===== src/rtl/mem_refill_fsm.sv =====
// Data-cache miss controller: optional victim writeback, then a line fill, then a one-cycle cache install.
// Optional perf counters are enabled by defining MEM_REFILL_PERF_CNT_EN.
module mem_refill_fsm #(
    parameter int INDEX_W = 2,
    parameter int TAG_W   = 26,
    parameter int LINE_W  = 128
) (
    input  logic              clk,
    input  logic              reset,
    input  logic              req_read,
    input  logic              req_write,
    input  logic [31:0]       addr,
    input  logic              hit,
    input  logic              dirty,
    input  logic [TAG_W-1:0]  victim_tag,
    input  logic [LINE_W-1:0] victim_data,
    input  logic              mem_ready,
    input  logic [LINE_W-1:0] mem_rdata,
    output logic              stall,
    output logic              mem_read,
    output logic              mem_write,
    output logic [31:0]       mem_addr,
    output logic [LINE_W-1:0] mem_wdata,
    output logic              fill_we,
    output logic [LINE_W-1:0] fill_data,
    output logic [TAG_W-1:0]  fill_tag,
    output logic [31:0]       miss_count,
    output logic [31:0]       wb_count
);

    typedef enum logic [1:0] {IDLE, WB, FILL, UPDATE} state_t;

    state_t            state, state_nx;
    logic              miss;
    logic [31:0]       line_addr, line_addr_nx;
    logic              mem_read_nx, mem_write_nx, fill_we_nx;
    logic [31:0]       mem_addr_nx;
    logic [LINE_W-1:0] mem_wdata_nx, fill_data_nx;
    logic [TAG_W-1:0]  fill_tag_nx;

    assign miss  = (req_read | req_write) & ~hit;
    assign stall = (state != IDLE) | miss;

    always_ff @(posedge clk or negedge reset) begin
        if (!reset) state <= IDLE;
        else        state <= state_nx;
    end

    always_comb begin
        state_nx = state;
        case (state)
            IDLE:    if (miss) state_nx = dirty ? WB : FILL;
            WB:      if (mem_ready) state_nx = FILL;
            FILL:    if (mem_ready) state_nx = UPDATE;
            default: state_nx = IDLE;
        endcase
    end

    // Next values of the registered outputs; everything holds unless a transition moves it.
    always_comb begin
        line_addr_nx = line_addr;
        mem_read_nx  = mem_read;
        mem_write_nx = mem_write;
        mem_addr_nx  = mem_addr;
        mem_wdata_nx = mem_wdata;
        fill_data_nx = fill_data;
        fill_tag_nx  = fill_tag;
        fill_we_nx   = 1'b0;
        case (state)
            IDLE: if (miss) begin
                line_addr_nx = addr & 32'hFFFF_FFF0;
                if (dirty) begin
                    mem_write_nx = 1'b1;
                    mem_addr_nx  = {victim_tag, addr[INDEX_W+3:4], 4'b0};
                    mem_wdata_nx = victim_data;
                end else begin
                    mem_read_nx  = 1'b1;
                    mem_addr_nx  = addr & 32'hFFFF_FFF0;
                end
            end
            WB: if (mem_ready) begin
                mem_write_nx = 1'b0;
                mem_read_nx  = 1'b1;
                mem_addr_nx  = line_addr;
            end
            FILL: if (mem_ready) begin
                mem_read_nx  = 1'b0;
                fill_data_nx = mem_rdata;
                fill_tag_nx  = line_addr[31:INDEX_W+4];
                fill_we_nx   = 1'b1;
            end
            default: ;
        endcase
    end

    always_ff @(posedge clk or negedge reset) begin
        if (!reset) begin
            line_addr <= '0;
            mem_read  <= 1'b0;
            mem_write <= 1'b0;
            mem_addr  <= '0;
            mem_wdata <= '0;
            fill_we   <= 1'b0;
            fill_data <= '0;
            fill_tag  <= '0;
        end else begin
            line_addr <= line_addr_nx;
            mem_read  <= mem_read_nx;
            mem_write <= mem_write_nx;
            mem_addr  <= mem_addr_nx;
            mem_wdata <= mem_wdata_nx;
            fill_we   <= fill_we_nx;
            fill_data <= fill_data_nx;
            fill_tag  <= fill_tag_nx;
        end
    end

`ifdef MEM_REFILL_PERF_CNT_EN
    always_ff @(posedge clk or negedge reset) begin
        if (!reset) begin
            miss_count <= '0;
            wb_count   <= '0;
        end else begin
            if (state == IDLE && state_nx != IDLE) miss_count <= miss_count + 32'd1;
            if (state == WB && state_nx == FILL)   wb_count   <= wb_count + 32'd1;
        end
    end
`else
    assign miss_count = 32'd0;
    assign wb_count   = 32'd0;
`endif

endmodule


===== config.mk =====
export PLATFORM = asap7
export DESIGN_NAME = mem_refill_fsm
export DESIGN_NICKNAME = d
export VERILOG_FILES = /design/src/rtl/mem_refill_fsm.sv
export SDC_FILE = /design/constraint.sdc
export NUM_CORES = 1
export LEC_CHECK = 0
export BUFFER_PORTS_ARGS = -buffer_cell BUFx3_ASAP7_75t_R
export CORE_AREA = 1 1 23.1 23.3
export CORNER = BC
export DETAILED_ROUTE_END_ITERATION = 16
export DIE_AREA = 0 0 24.1 24.3
export PLACE_DENSITY = 0.78
export SYNTH_ARGS = -nofsm -noshare
export SYNTH_HDL_FRONTEND = slang
export SYNTH_SLANG_ARGS = --single-unit
export TNS_END_PERCENT = 100

===== constraint.sdc =====
# times in ps, capacitances in fF
create_clock -name clk -period 240 [get_ports clk]
set_input_delay 36 -clock clk [delete_from_list [all_inputs] [get_ports clk]]
set_output_delay 36 -clock clk [all_outputs]
set_load 2 [all_outputs]

===== asap7_excerpts/config.mk =====
# Excerpt of asap7/config.mk
# The design's config.mk overrides what is set with ?=.
export DONT_USE_CELLS          = *x1p*_ASAP7* *xp*_ASAP7*
export DONT_USE_CELLS          += SDF* ICG*
export IO_PLACER_H             ?= M4
export IO_PLACER_V             ?= M5
export MIN_ROUTING_LAYER       ?= M2
export MIN_CLK_ROUTING_LAYER   ?= M4
export MAX_ROUTING_LAYER       ?= M7

===== asap7_excerpts/tech.lef =====
# Excerpt of asap7/lef/asap7_tech_1x_201209.lef
LAYER M1
  TYPE ROUTING ;
  DIRECTION VERTICAL ;
  PITCH 0.036 ;
  WIDTH 0.018 ;
END M1
LAYER M2
  TYPE ROUTING ;
  DIRECTION HORIZONTAL ;
  WIDTH 0.018 ;
  PITCH 0.045 0.036 ;
END M2
LAYER M3
  TYPE ROUTING ;
  DIRECTION VERTICAL ;
  PITCH 0.036 ;
  WIDTH 0.018 ;
END M3
LAYER M4
  TYPE ROUTING ;
  DIRECTION HORIZONTAL ;
  PITCH 0.048 ;
  WIDTH 0.024 ;
END M4
LAYER M5
  TYPE ROUTING ;
  DIRECTION VERTICAL ;
  PITCH 0.048 ;
  WIDTH 0.024 ;
END M5
LAYER M6
  TYPE ROUTING ;
  DIRECTION HORIZONTAL ;
  PITCH 0.064 ;
  WIDTH 0.032 ;
END M6
LAYER M7
  TYPE ROUTING ;
  DIRECTION VERTICAL ;
  PITCH 0.064 ;
  WIDTH 0.032 ;
  TYPE ROUTING ;
  DIRECTION VERTICAL ;
END M7
# Excerpt of asap7/lef/asap7sc7p5t_28_R_1x_220121a.lef
SITE asap7sc7p5t
  CLASS CORE ;
  SIZE 0.054 BY 0.270 ;
END asap7sc7p5t

===== asap7_excerpts/setRC.tcl =====
# Excerpt of asap7/setRC.tcl
# kohm/um and fF/um, for estimates until the routed wires are extracted.
set_layer_rc -layer M2 -resistance 4.62311E-02 -capacitance 1.84542E-01
set_layer_rc -layer M3 -resistance 3.63251E-02 -capacitance 1.53955E-01
set_layer_rc -layer M4 -resistance 2.03083E-02 -capacitance 1.89434E-01
set_layer_rc -layer M5 -resistance 1.93005E-02 -capacitance 1.71593E-01
set_layer_rc -layer M6 -resistance 1.18619E-02 -capacitance 1.76146E-01
set_layer_rc -layer M7 -resistance 1.25311E-02 -capacitance 1.47030E-01
set_wire_rc -signal -resistance 3.23151E-02 -capacitance 1.73323E-01
set_wire_rc -clock -resistance 5.13971E-02 -capacitance 1.44549E-01

===== asap7_excerpts/cells.lib =====
/* An excerpt, not the whole library; the values are those that the flow read. Cells: for some kinds
   of gate, the type with the most instances after synthesis of the first run. Some cells of the
   worst setup path after layout of the first run are included. Some of that path's arcs have their
   delay table, with only the index points near the path's slews and loads. Of an arc's conditions,
   only those that set its delay on the path are kept. All files have the units and conditions of
   the first. Other cells, attributes and tables are omitted. */
/* asap7/lib/NLDM/asap7sc7p5t_AO_RVT_FF_nldm_211120.lib.gz */
library (asap7sc7p5t_AO_RVT_FF_nldm_211120) {
  delay_model : table_lookup;
  capacitive_load_unit (1,ff);
  leakage_power_unit : "1pW";
  time_unit : "1ps";
  voltage_unit : "1V";
  input_threshold_pct_fall : 50;
  input_threshold_pct_rise : 50;
  nom_temperature : 0;
  nom_voltage : 0.77;
  output_threshold_pct_fall : 50;
  output_threshold_pct_rise : 50;
  slew_lower_threshold_pct_fall : 10;
  slew_lower_threshold_pct_rise : 10;
  slew_upper_threshold_pct_fall : 90;
  slew_upper_threshold_pct_rise : 90;
  operating_conditions (PVT_0P77V_0C) {
    process : 1;
    temperature : 0;
    voltage : 0.77;
  }
  lu_table_template (delay_template_7x7_x1) {
    variable_1 : input_net_transition;
    variable_2 : total_output_net_capacitance;
  }
  cell (AO21x1_ASAP7_75t_R) {
    area : 0.08748;
    leakage_power () {
      value : 82.0151;
    }
    pin (Y) {
      direction : output;
      function : "(A1 * A2) + (B)";
      max_capacitance : 46.08;
      timing () {
        related_pin : "B";
        timing_sense : positive_unate;
        timing_type : combinational;
        when : "(!A1 * A2)";
        cell_fall (delay_template_7x7_x1) {
          index_1 ("10, 20");
          index_2 ("0.72, 1.44");
          values ( \
            "16.1007, 18.2854", \
            "18.1893, 20.3957" \
          );
        }
      }
    }
    pin (A1) {
      direction : input;
      capacitance : 0.620008;
    }
    pin (A2) {
      direction : input;
      capacitance : 0.634173;
    }
    pin (B) {
      direction : input;
      capacitance : 0.634463;
    }
  }
}
/* asap7/lib/NLDM/asap7sc7p5t_INVBUF_RVT_FF_nldm_220122.lib.gz */
library (asap7sc7p5t_INVBUF_RVT_FF_nldm_211120) {
  lu_table_template (delay_template_7x7_x1) {
    variable_1 : input_net_transition;
    variable_2 : total_output_net_capacitance;
  }
  cell (BUFx24_ASAP7_75t_R) {
    area : 0.4374;
    pin (Y) {
      direction : output;
      function : "A";
      max_capacitance : 1474.56;
      timing () {
        related_pin : "A";
        timing_sense : positive_unate;
        timing_type : combinational;
        cell_fall (delay_template_7x7_x1) {
          index_1 ("40, 80, 160");
          index_2 ("46.08, 92.16");
          values ( \
            "35.6936, 42.9291", \
            "44.5017, 51.9413", \
            "56.9529, 64.5873" \
          );
        }
      }
    }
    pin (A) {
      direction : input;
      capacitance : 2.60735;
    }
  }
  cell (BUFx2_ASAP7_75t_R) {
    area : 0.0729;
    leakage_power () {
      value : 86.9786;
    }
    pin (Y) {
      direction : output;
      function : "A";
      max_capacitance : 92.16;
    }
    pin (A) {
      direction : input;
      capacitance : 0.577042;
    }
  }
  cell (INVx1_ASAP7_75t_R) {
    area : 0.04374;
    leakage_power () {
      value : 32.6162;
    }
    pin (Y) {
      direction : output;
      function : "!A";
      max_capacitance : 46.08;
    }
    pin (A) {
      direction : input;
      capacitance : 0.683716;
    }
  }
}
/* asap7/lib/NLDM/asap7sc7p5t_OA_RVT_FF_nldm_211120.lib.gz */
library (asap7sc7p5t_OA_RVT_FF_nldm_211120) {
  lu_table_template (delay_template_7x7_x1) {
    variable_1 : input_net_transition;
    variable_2 : total_output_net_capacitance;
  }
  cell (OA211x2_ASAP7_75t_R) {
    area : 0.11664;
    pin (Y) {
      direction : output;
      function : "(A1 * B * C) + (A2 * B * C)";
      max_capacitance : 92.16;
      timing () {
        related_pin : "A1";
        timing_sense : positive_unate;
        timing_type : combinational;
        cell_fall (delay_template_7x7_x1) {
          index_1 ("80, 160");
          index_2 ("1.44, 2.88");
          values ( \
            "35.9326, 38.8888", \
            "45.5305, 48.688" \
          );
        }
      }
    }
    pin (A1) {
      direction : input;
      capacitance : 0.541166;
    }
    pin (A2) {
      direction : input;
      capacitance : 0.570419;
    }
    pin (B) {
      direction : input;
      capacitance : 0.437017;
    }
    pin (C) {
      direction : input;
      capacitance : 0.447261;
    }
  }
}
/* asap7/lib/NLDM/asap7sc7p5t_SIMPLE_RVT_FF_nldm_211120.lib.gz */
library (asap7sc7p5t_SIMPLE_RVT_FF_nldm_250407) {
  lu_table_template (delay_template_7x7) {
    variable_1 : input_net_transition;
    variable_2 : total_output_net_capacitance;
  }
  cell (AND2x2_ASAP7_75t_R) {
    area : 0.08748;
    cell_leakage_power : 91.3895;
    leakage_power () {
      value : 91.3895;
    }
    pin (Y) {
      direction : output;
      function : "(A * B)";
      max_capacitance : 92.16;
    }
    pin (A) {
      direction : input;
      capacitance : 0.565527;
    }
    pin (B) {
      direction : input;
      capacitance : 0.577011;
    }
  }
  cell (NOR3x2_ASAP7_75t_R) {
    area : 0.2916;
    pin (Y) {
      direction : output;
      function : "(!A * !B * !C)";
      max_capacitance : 92.16;
      timing () {
        related_pin : "C";
        timing_sense : negative_unate;
        timing_type : combinational;
        cell_fall (delay_template_7x7) {
          index_1 ("10, 20, 40");
          index_2 ("11.52, 23.04");
          values ( \
            "23.6663, 37.3771", \
            "26.8468, 40.5748", \
            "33.2368, 47.0577" \
          );
        }
      }
    }
    pin (A) {
      direction : input;
      capacitance : 2.90047;
    }
    pin (B) {
      direction : input;
      capacitance : 2.83544;
    }
    pin (C) {
      direction : input;
      capacitance : 2.63188;
    }
  }
}
/* asap7/lib/NLDM/asap7sc7p5t_SEQ_RVT_FF_nldm_220123.lib */
library (asap7sc7p5t_SEQ_RVT_FF_nldm_220123) {
  cell (DFFASRHQNx1_ASAP7_75t_R) {
    area : 0.37908;
    leakage_power () {
      value : 190.671;
    }
    pin (QN) {
      direction : output;
      function : "IQN";
      max_capacitance : 46.08;
    }
    pin (CLK) {
      direction : input;
      capacitance : 0.503152;
    }
    pin (D) {
      direction : input;
      capacitance : 0.623429;
    }
    pin (RESETN) {
      direction : input;
      capacitance : 0.802909;
    }
    pin (SETN) {
      direction : input;
      capacitance : 1.16446;
    }
    ff (IQN,IQNN) {
      clear : "!SETN";
      clocked_on : "CLK";
      next_state : "!D";
      preset : "!RESETN";
    }
  }
}

# The excerpt's cells in the synthesized netlist of the first run
[synth_cells_by_type]
columns = ["lib_cell", "count", "total_area_um2"]
rows = [
  ["INVx1", 344, 15.047],
  ["DFFASRHQNx1", 343, 130.024],
  ["AO21x1", 272, 23.795],
  ["AND2x2", 183, 16.009],
  ["BUFx2", 140, 10.206],
  ["OA211x2", 27, 3.149],
  ["NOR3x2", 1, 0.292],
  ["types not in the excerpt (17)", 337, 32.193],
  ["total", 1647, 230.714],
]

# Cell delays on the worst setup path of the routed design of the first run
# Extracted parasitics: loads include the wires, and delays are computed at the effective capacitance, not at the whole load.
[layout_path_start]
path_kind = "reg2reg"
launch_clk_at_ps = 68.3
[layout_arcs]
columns = ["lib_cell", "arc", "edges", "wire_delay_in_ps", "input_transition_ps", "load_fF", "cell_delay_ps"]
rows = [
  ["DFFASRHQNx1", "CLK -> QN", "rise -> fall", 0.0, 16.8, 4.46, 55.3],
  ["NAND2x2", "B -> Y", "fall -> rise", 0.5, 36.4, 6.17, 22.2],
  ["NOR3x2", "C -> Y", "rise -> fall", 1.0, 28.7, 11.52, 28.9],
  ["BUFx24", "A -> Y", "fall -> fall", 1.9, 42.7, 63.38, 31.0],
  ["OA211x2", "A1 -> Y", "fall -> fall", 32.4, 103.4, 0.86, 37.5],
  ["AO21x1", "B -> Y", "fall -> fall", 0.1, 10.3, 0.77, 16.3],
]
[layout_path_end]
arrival_time_ps = 295.4
required_ps = 302.2
path_slack_ps = 6.8

==> results.json, run 1 <==
{
  "synth_area_um2": 231,
  "cts_tree": "built",
  "min_period_ps": 233,
  "wl_m4_mm": 1.43,
  "drt_iter0_markers": 640,
  "cts_resized": 0,
  "power.internal_mw": 7.19,
  "crit_fanout": 80,
  "p_leak_nw": 170,
  "clock_latency_ps": 68,
  "fp-row-count": 82,
  "period_share_pct": 97.2,
  "hold_path_class": "primary input to flip-flop",
  "setup_viol": 0,
  "clockBufferDepth": 3,
  "pwr-share-clk_pct": 13.9,
  "yosysWarnings": 1,
  "ys_seq_area_share_pct": 56.4,
  "drive_gt1_share_pct": 47.8,
  "globalplace.congestion": 0.593,
  "fin_nets": 3357,
  "setup_tns_ps": 0,
  "io_buffers": 630,
  "yosys.area_share.adder_pct": 0,
  "synthSimpleGateAreaFrac_pct": 14.6,
  "power_density_mw_per_mm2": 32700,
  "critical_path_arrival_ps": 295,
  "grt_util_all_layers_pct": 15.3,
  "synth_comb_area_leader": "compound AO/OA/AOI/OAI gates",
  "power_frac_comb_pct": 50.7,
  "utilization_pct": 70.0,
  "sw_frac_of_total_pct": 35.6,
  "grt_pass1_wl_mm": 11.4,
  "wl_m3_mm": 3.66,
  "max-slew-margin-rel_pct": 27.1,
  "cts_root_buffer": "BUFx8",
  "h-tree-depth": 1,
  "die_h_um": 24.3,
  "syn_area_per_cell_um2": 0.140,
  "syn_to_final_growth_pct": 48.0,
  "skew_ps": 7.19,
  "endpoint_kind": "flip-flop",
  "antenna_left": 0,
  "wl_m2_mm": 2.11,
  "io_pins": 703,
  "drv_cap": 0,
  "core_um2": 488,
  "synth-compound-area-share_pct": 16.6,
  "report.final.hold_viol_count": 0,
  "fin_ws_ps": 6.79,
  "required_ps": 302,
  "first_pass_iters": 4,
  "power_switching_mw": 3.97,
  "rsz0062_at_grt": "false",
  "p_seq_share_pct": 35.4,
  "diodes": 0,
  "worstMarginPinSlew_ps": 233,
  "drv_slew": 0,
  "via_count": 21800,
  "cts_buffers": 19,
  "synthXorXnorAreaFrac_pct": 0,
  "die_x_um": 24.1,
  "synthDistinctLibCells": 24,
  "grt_max_degree": 89,
  "dieArea_um2": 586,
  "clk_pin_slew_ps": 17,
  "routed_wl_mm": 7.73,
  "dp_slack_ps": 32.1,
  "fmax_ghz": 4.29,
  "via_per_inst": 6.78,
  "dp_hpwl_mm": 5.02,
  "grt_pass1_vias": 20100,
  "clock-sinks": 343,
  "start_util_pct": 47.3,
  "status": "completed",
  "ys_ff_latch": 343,
  "critical_path_class": "flip-flop to flip-flop",
  "wl_per_cell_um": 2.41,
  "ir_drop_mv": 24.7,
  "synth_cells": 1647,
  "grt.overflow.total": 0,
  "crit_path_start_kind": "flip-flop",
  "drc": 0
}
-- placed cells by master (no fill, tap or decap) --
cell type / n
OR3x2: 1
AOI21x1: 1
DFFASRHQNx1: 343
OR4x2: 1
OR3x1: 31
INVx1: 344
INVx3: 2
OA21x2: 33
AND2x2: 183
NOR3x2: 1
CKINVDCx16: 1
OR2x2: 2
AO221x1: 26
BUFx16f: 16
NAND2x2: 1
BUFx12: 1
AO21x2: 40
OA211x2: 27
INVx2: 2
NAND2x1: 29
BUFx6f: 15
BUFx3: 657
BUFx2: 462
NOR2x1: 3
BUFx24: 2
INVx5: 2
AND3x1: 130
TIEHIx1: 343
AO21x1: 272
BUFx8: 5
INVx4: 2
TIELOx1: 68
-- synthesized netlist by cell type --
master	instances	area, um^2
BUFx2	140	10.2
AO221x1	26	3.79
AND3x1	130	11.4
NOR3x2	1	0.292
TIEHIx1	1	0.0437
NAND2x1	29	2.54
BUFx6f	2	0.292
AOI21x1	1	0.117
BUFx3	29	2.54
AO21x1	272	23.8
OA211x2	27	3.15
AO21x2	40	4.08
INVx2	3	0.175
TIELOx1	1	0.0437
DFFASRHQNx1	343	130
INVx1	344	15.0
OR4x1	1	0.102
NAND2x2	1	0.146
OR2x2	2	0.175
AND2x2	183	16.0
OR3x1	32	2.80
BUFx4f	3	0.350
NOR2x1	3	0.262
OA21x2	33	3.37
-- cell type report --
type,instances,area (um^2)
tap,164,4.78
multi-input combinational,781,72.0
sequential,343,130
tie,411,18.0
timing repair buffer,1133,94.0
clock buffer,25,6.46
inverter,347,15.3
clock inverter,6,0.875
fill,1850,146
-- worst paths after layout --
path,cells after the start,slack [ps],startpoint,end
max in group asynchronous,3,146,reset,fill_data[126]$_DFFE_PN0P_
hold reg to reg,1,42,mem_write$_DFFE_PN0P_,mem_write$_DFFE_PN0P_
setup / recovery,5,7,state[0]$_DFFE_PN0P_,mem_addr[17]$_DFFE_PN0P_
hold / removal,4,0.08,victim_data[17],mem_wdata[17]$_DFFE_PN0P_
min in group asynchronous,3,6,reset,fill_data[59]$_DFFE_PN0P_
setup reg to reg,5,7,state[0]$_DFFE_PN0P_,mem_addr[17]$_DFFE_PN0P_
-- worst max-delay path: stages, from the launching register on --
cell and delay [ps]:
DFFASRHQNx1 55, NAND2x2 22, NOR3x2 29, BUFx24 31, OA211x2 38, AO21x1 16
-- routing by layer --
layer,vias up,global-route usage [%]
M2,11200,32.1
M6,6,0
M1,7435,-
M7,-,0
M4,505,7.13
M5,12,5.45
M3,2630,30.7
-- kinds of logic (layout without fill, tap and decap cells) --
family / Yosys count / count (layout)
and+or+nand+nor: 382 / 382
other: 2 / 411
AOI/OAI and AO/OA: 399 / 399
buffers and inverters: 521 / 1511
DFF: 343 / 343
-- registers in the layout (all words and copies together) (netlist names) --
signal	count
mem_addr	28
state	2
fill_tag	26
mem_wdata	128
fill_data	128
mem_write	1
fill_we	1
line_addr	28
mem_read	1
-- stage by stage --
step                cell area, um^2  cells  power [mW]  hold WS, ps
global placement                300   2718        9.29         40.1
global route                    341   3210        11.4        0.141
CTS                             340   3196        11.0       0.0496
detailed placement              300   2718        9.33         42.0
finish                          341   3210        11.2       0.0788
floorplan                       249   2056        7.28         19.1
-- power by group through the flow --
stage / clock [mW] / sequential, mW / combinational (mW)
floorplan: 0 / 3.94 / 3.33
global placement: 0 / 3.98 / 5.31
detailed placement: 0 / 3.99 / 5.34
CTS: 1.55 / 3.94 / 5.54
global route: 1.61 / 3.99 / 5.84
finish: 1.55 / 3.96 / 5.66
-- timing repair --
| item | CTS | global route |
|---|---|---|
| endpoints found under the setup margin | 0 | 8 |
| hold buffers | 447 | 12 |
| hold endpoints to repair | 346 | 13 |
| setup buffers | 0 | 2 |
(Power assumes the default switching activity.)
==> run 2: changes to the inputs <==
Settings changed: CELL_PAD_IN_SITES_DETAIL_PLACEMENT set to 0, CELL_PAD_IN_SITES_GLOBAL_PLACEMENT set to 1, CORE_AREA 1 1 23.1 23.3 to unset, CORE_UTILIZATION set to 39, DIE_AREA 0 0 24.1 24.3 to unset, PLACE_DENSITY 0.78 to 0.95.
==> results.json, run 2 (synthesis results as in run 1) <==
{
  "status": "complete, but fails checks",
  "violations": "setup timing",
  "path_cells": "INVx2, OR3x2, INVx4, BUFx24, AND2x4, AO21x1",
  "die_h_um": 26.3,
  "grt_util_all_layers_pct": 12.5,
  "routed_wl_mm": 7.39,
  "final_cell_area_um2": 346,
  "dp_cells": 2740,
  "worstMarginPinSlew_ps": 163,
  "whs_ps": 3.17,
  "io_pins": 703,
  "ir_drop_mv": 9.91,
  "fin_ws_ps": -9.35,
  "drv_cap": 0,
  "clockBufferDepth": 3,
  "grt_pass1_vias": 20200,
  "min_period_ps": 249,
  "clk_pin_slew_ps": 21,
  "p_total_mw": 11.2,
  "dp_hpwl_mm": 5.02,
  "period_share_pct": 104,
  "io_buffers": 630,
  "final_cell_mix": "667 x BUFx3, 494 x BUFx2, 344 x INVx1",
  "rsz0062_at_grt": "false",
  "worst_path_max_delay_cell": "DFFASRHQNx1",
  "fmax_ghz": 4.01,
  "dieArea_um2": 693,
  "clock-sinks": 343,
  "wl_per_cell_um": 2.26,
  "syn_to_final_growth_pct": 49.8,
  "dpl_cell_area_um2": 302,
  "critical_path_arrival_ps": 302,
  "h-tree-depth": 1,
  "diodes": 0,
  "crit_path_start_kind": "flip-flop",
  "final_cells": 3268,
  "cpPeakStageDelay_ps": 54,
  "required_ps": 293,
  "clock_latency_ps": 68,
  "grt_pass1_wl_mm": 11.2,
  "critical-path-top-delay-family": "simple AND/OR/NAND/NOR gates",
  "die_x_um": 26.3,
  "setup_viol": 5,
  "crit_fanout": 70,
  "drv_slew": 0,
  "antenna_left": 0,
  "dp_slack_ps": 21.1,
  "grt.overflow.total": 0,
  "endpoint_kind": "flip-flop",
  "wl_m3_mm": 3.58,
  "wl_m4_mm": 1.21,
  "final_common_cell": "BUFx3",
  "first_pass_iters": 5,
  "drc": 0,
  "fin_nets": 3400,
  "core_um2": 583,
  "power_density_mw_per_mm2": 32400,
  "via_count": 21300,
  "utilization_pct": 59.3,
  "wl_m2_mm": 2.13,
  "start_util_pct": 39.6,
  "max-slew-margin-rel_pct": 48.9,
  "via_per_inst": 6.51,
  "p_leak_nw": 174,
  "drive_gt1_share_pct": 48.5,
  "top_regs": "fill_data x128, mem_wdata x128",
  "critical_path_class": "flip-flop to flip-flop",
  "skew_ps": 7.41,
  "grt_max_degree": 71,
  "setup_tns_ps": -30.5,
  "fp-row-count": 89,
  "globalplace.congestion": 0.604,
  "crit_buf_inv": 3,
  "hold_path_class": "primary input to flip-flop",
  "cts_tree": "built",
  "drt_iter0_markers": 602,
  "cts_root_buffer": "BUFx8",
  "report.final.hold_viol_count": 0,
  "cts_buffers": 19
}
-- run 2: changes by cell type in the layout (fill, tap and decap cells not counted), sizes merged --
cell	change
BUF	+44
-- run 2: path summary, 6_finish.rpt --
path / to / depth (start not counted) / slack, ps / start
hold reg to reg: mem_write$_DFFE_PN0P_ / 1 / 42 / mem_write$_DFFE_PN0P_
min in group asynchronous: state[1]$_DFFE_PN0P_ / 4 / 11 / reset
hold / removal: fill_data[102]$_DFFE_PN0P_ / 4 / 3 / mem_rdata[102]
setup reg to reg: fill_data[3]$_DFFE_PN0P_ / 6 / -9 / state[0]$_DFFE_PN0P_
max in group asynchronous: mem_wdata[40]$_DFFE_PN0P_ / 4 / 180 / reset
setup / recovery: fill_data[3]$_DFFE_PN0P_ / 6 / -9 / state[0]$_DFFE_PN0P_
-- run 2: what timing repair did --
action                                 4_1_cts  5_1_grt
gates resized for setup                      0        4
endpoints found under the hold margin      317       10
setup endpoints to repair                    0       10
hold buffers                               481       11
setup buffers                                0        4
-- run 2: worst min-delay path, cell delays in order --
cell and delay (ps):
BUFx2 11, BUFx3 11, AND2x2 13, AO21x2 14
-- run 2: metal layers --
| layer | global-route usage [%] | vias to the layer above | share of wire (%) |
|---|---|---|---|
| M5 | 4.42 | 2 | 6.4 |
| M6 | 0 | 0 | 0 |
| M2 | 25.6 | 11000 | 29 |
| M4 | 5.67 | 493 | 16 |
| M3 | 25.6 | 2234 | 48 |
| M7 | 0 | - | 0 |
| M1 | - | 7522 | - |
-- run 2: layout make-up --
cell class / count / area [um^2]
clock buffer: 26 / 6.79
timing repair buffer: 1176 / 97.3
fill: 2339 / 237
multi-input combinational: 781 / 72.3
tie: 411 / 18.0
sequential: 343 / 130
inverter: 347 / 15.3
clock inverter: 6 / 0.875
tap: 178 / 5.19
-- run 2: power by group --
part,switching (mW),internal (mW)
Combinational,2.77,2.88
Clock,0.772,0.811
Sequential,0.370,3.58
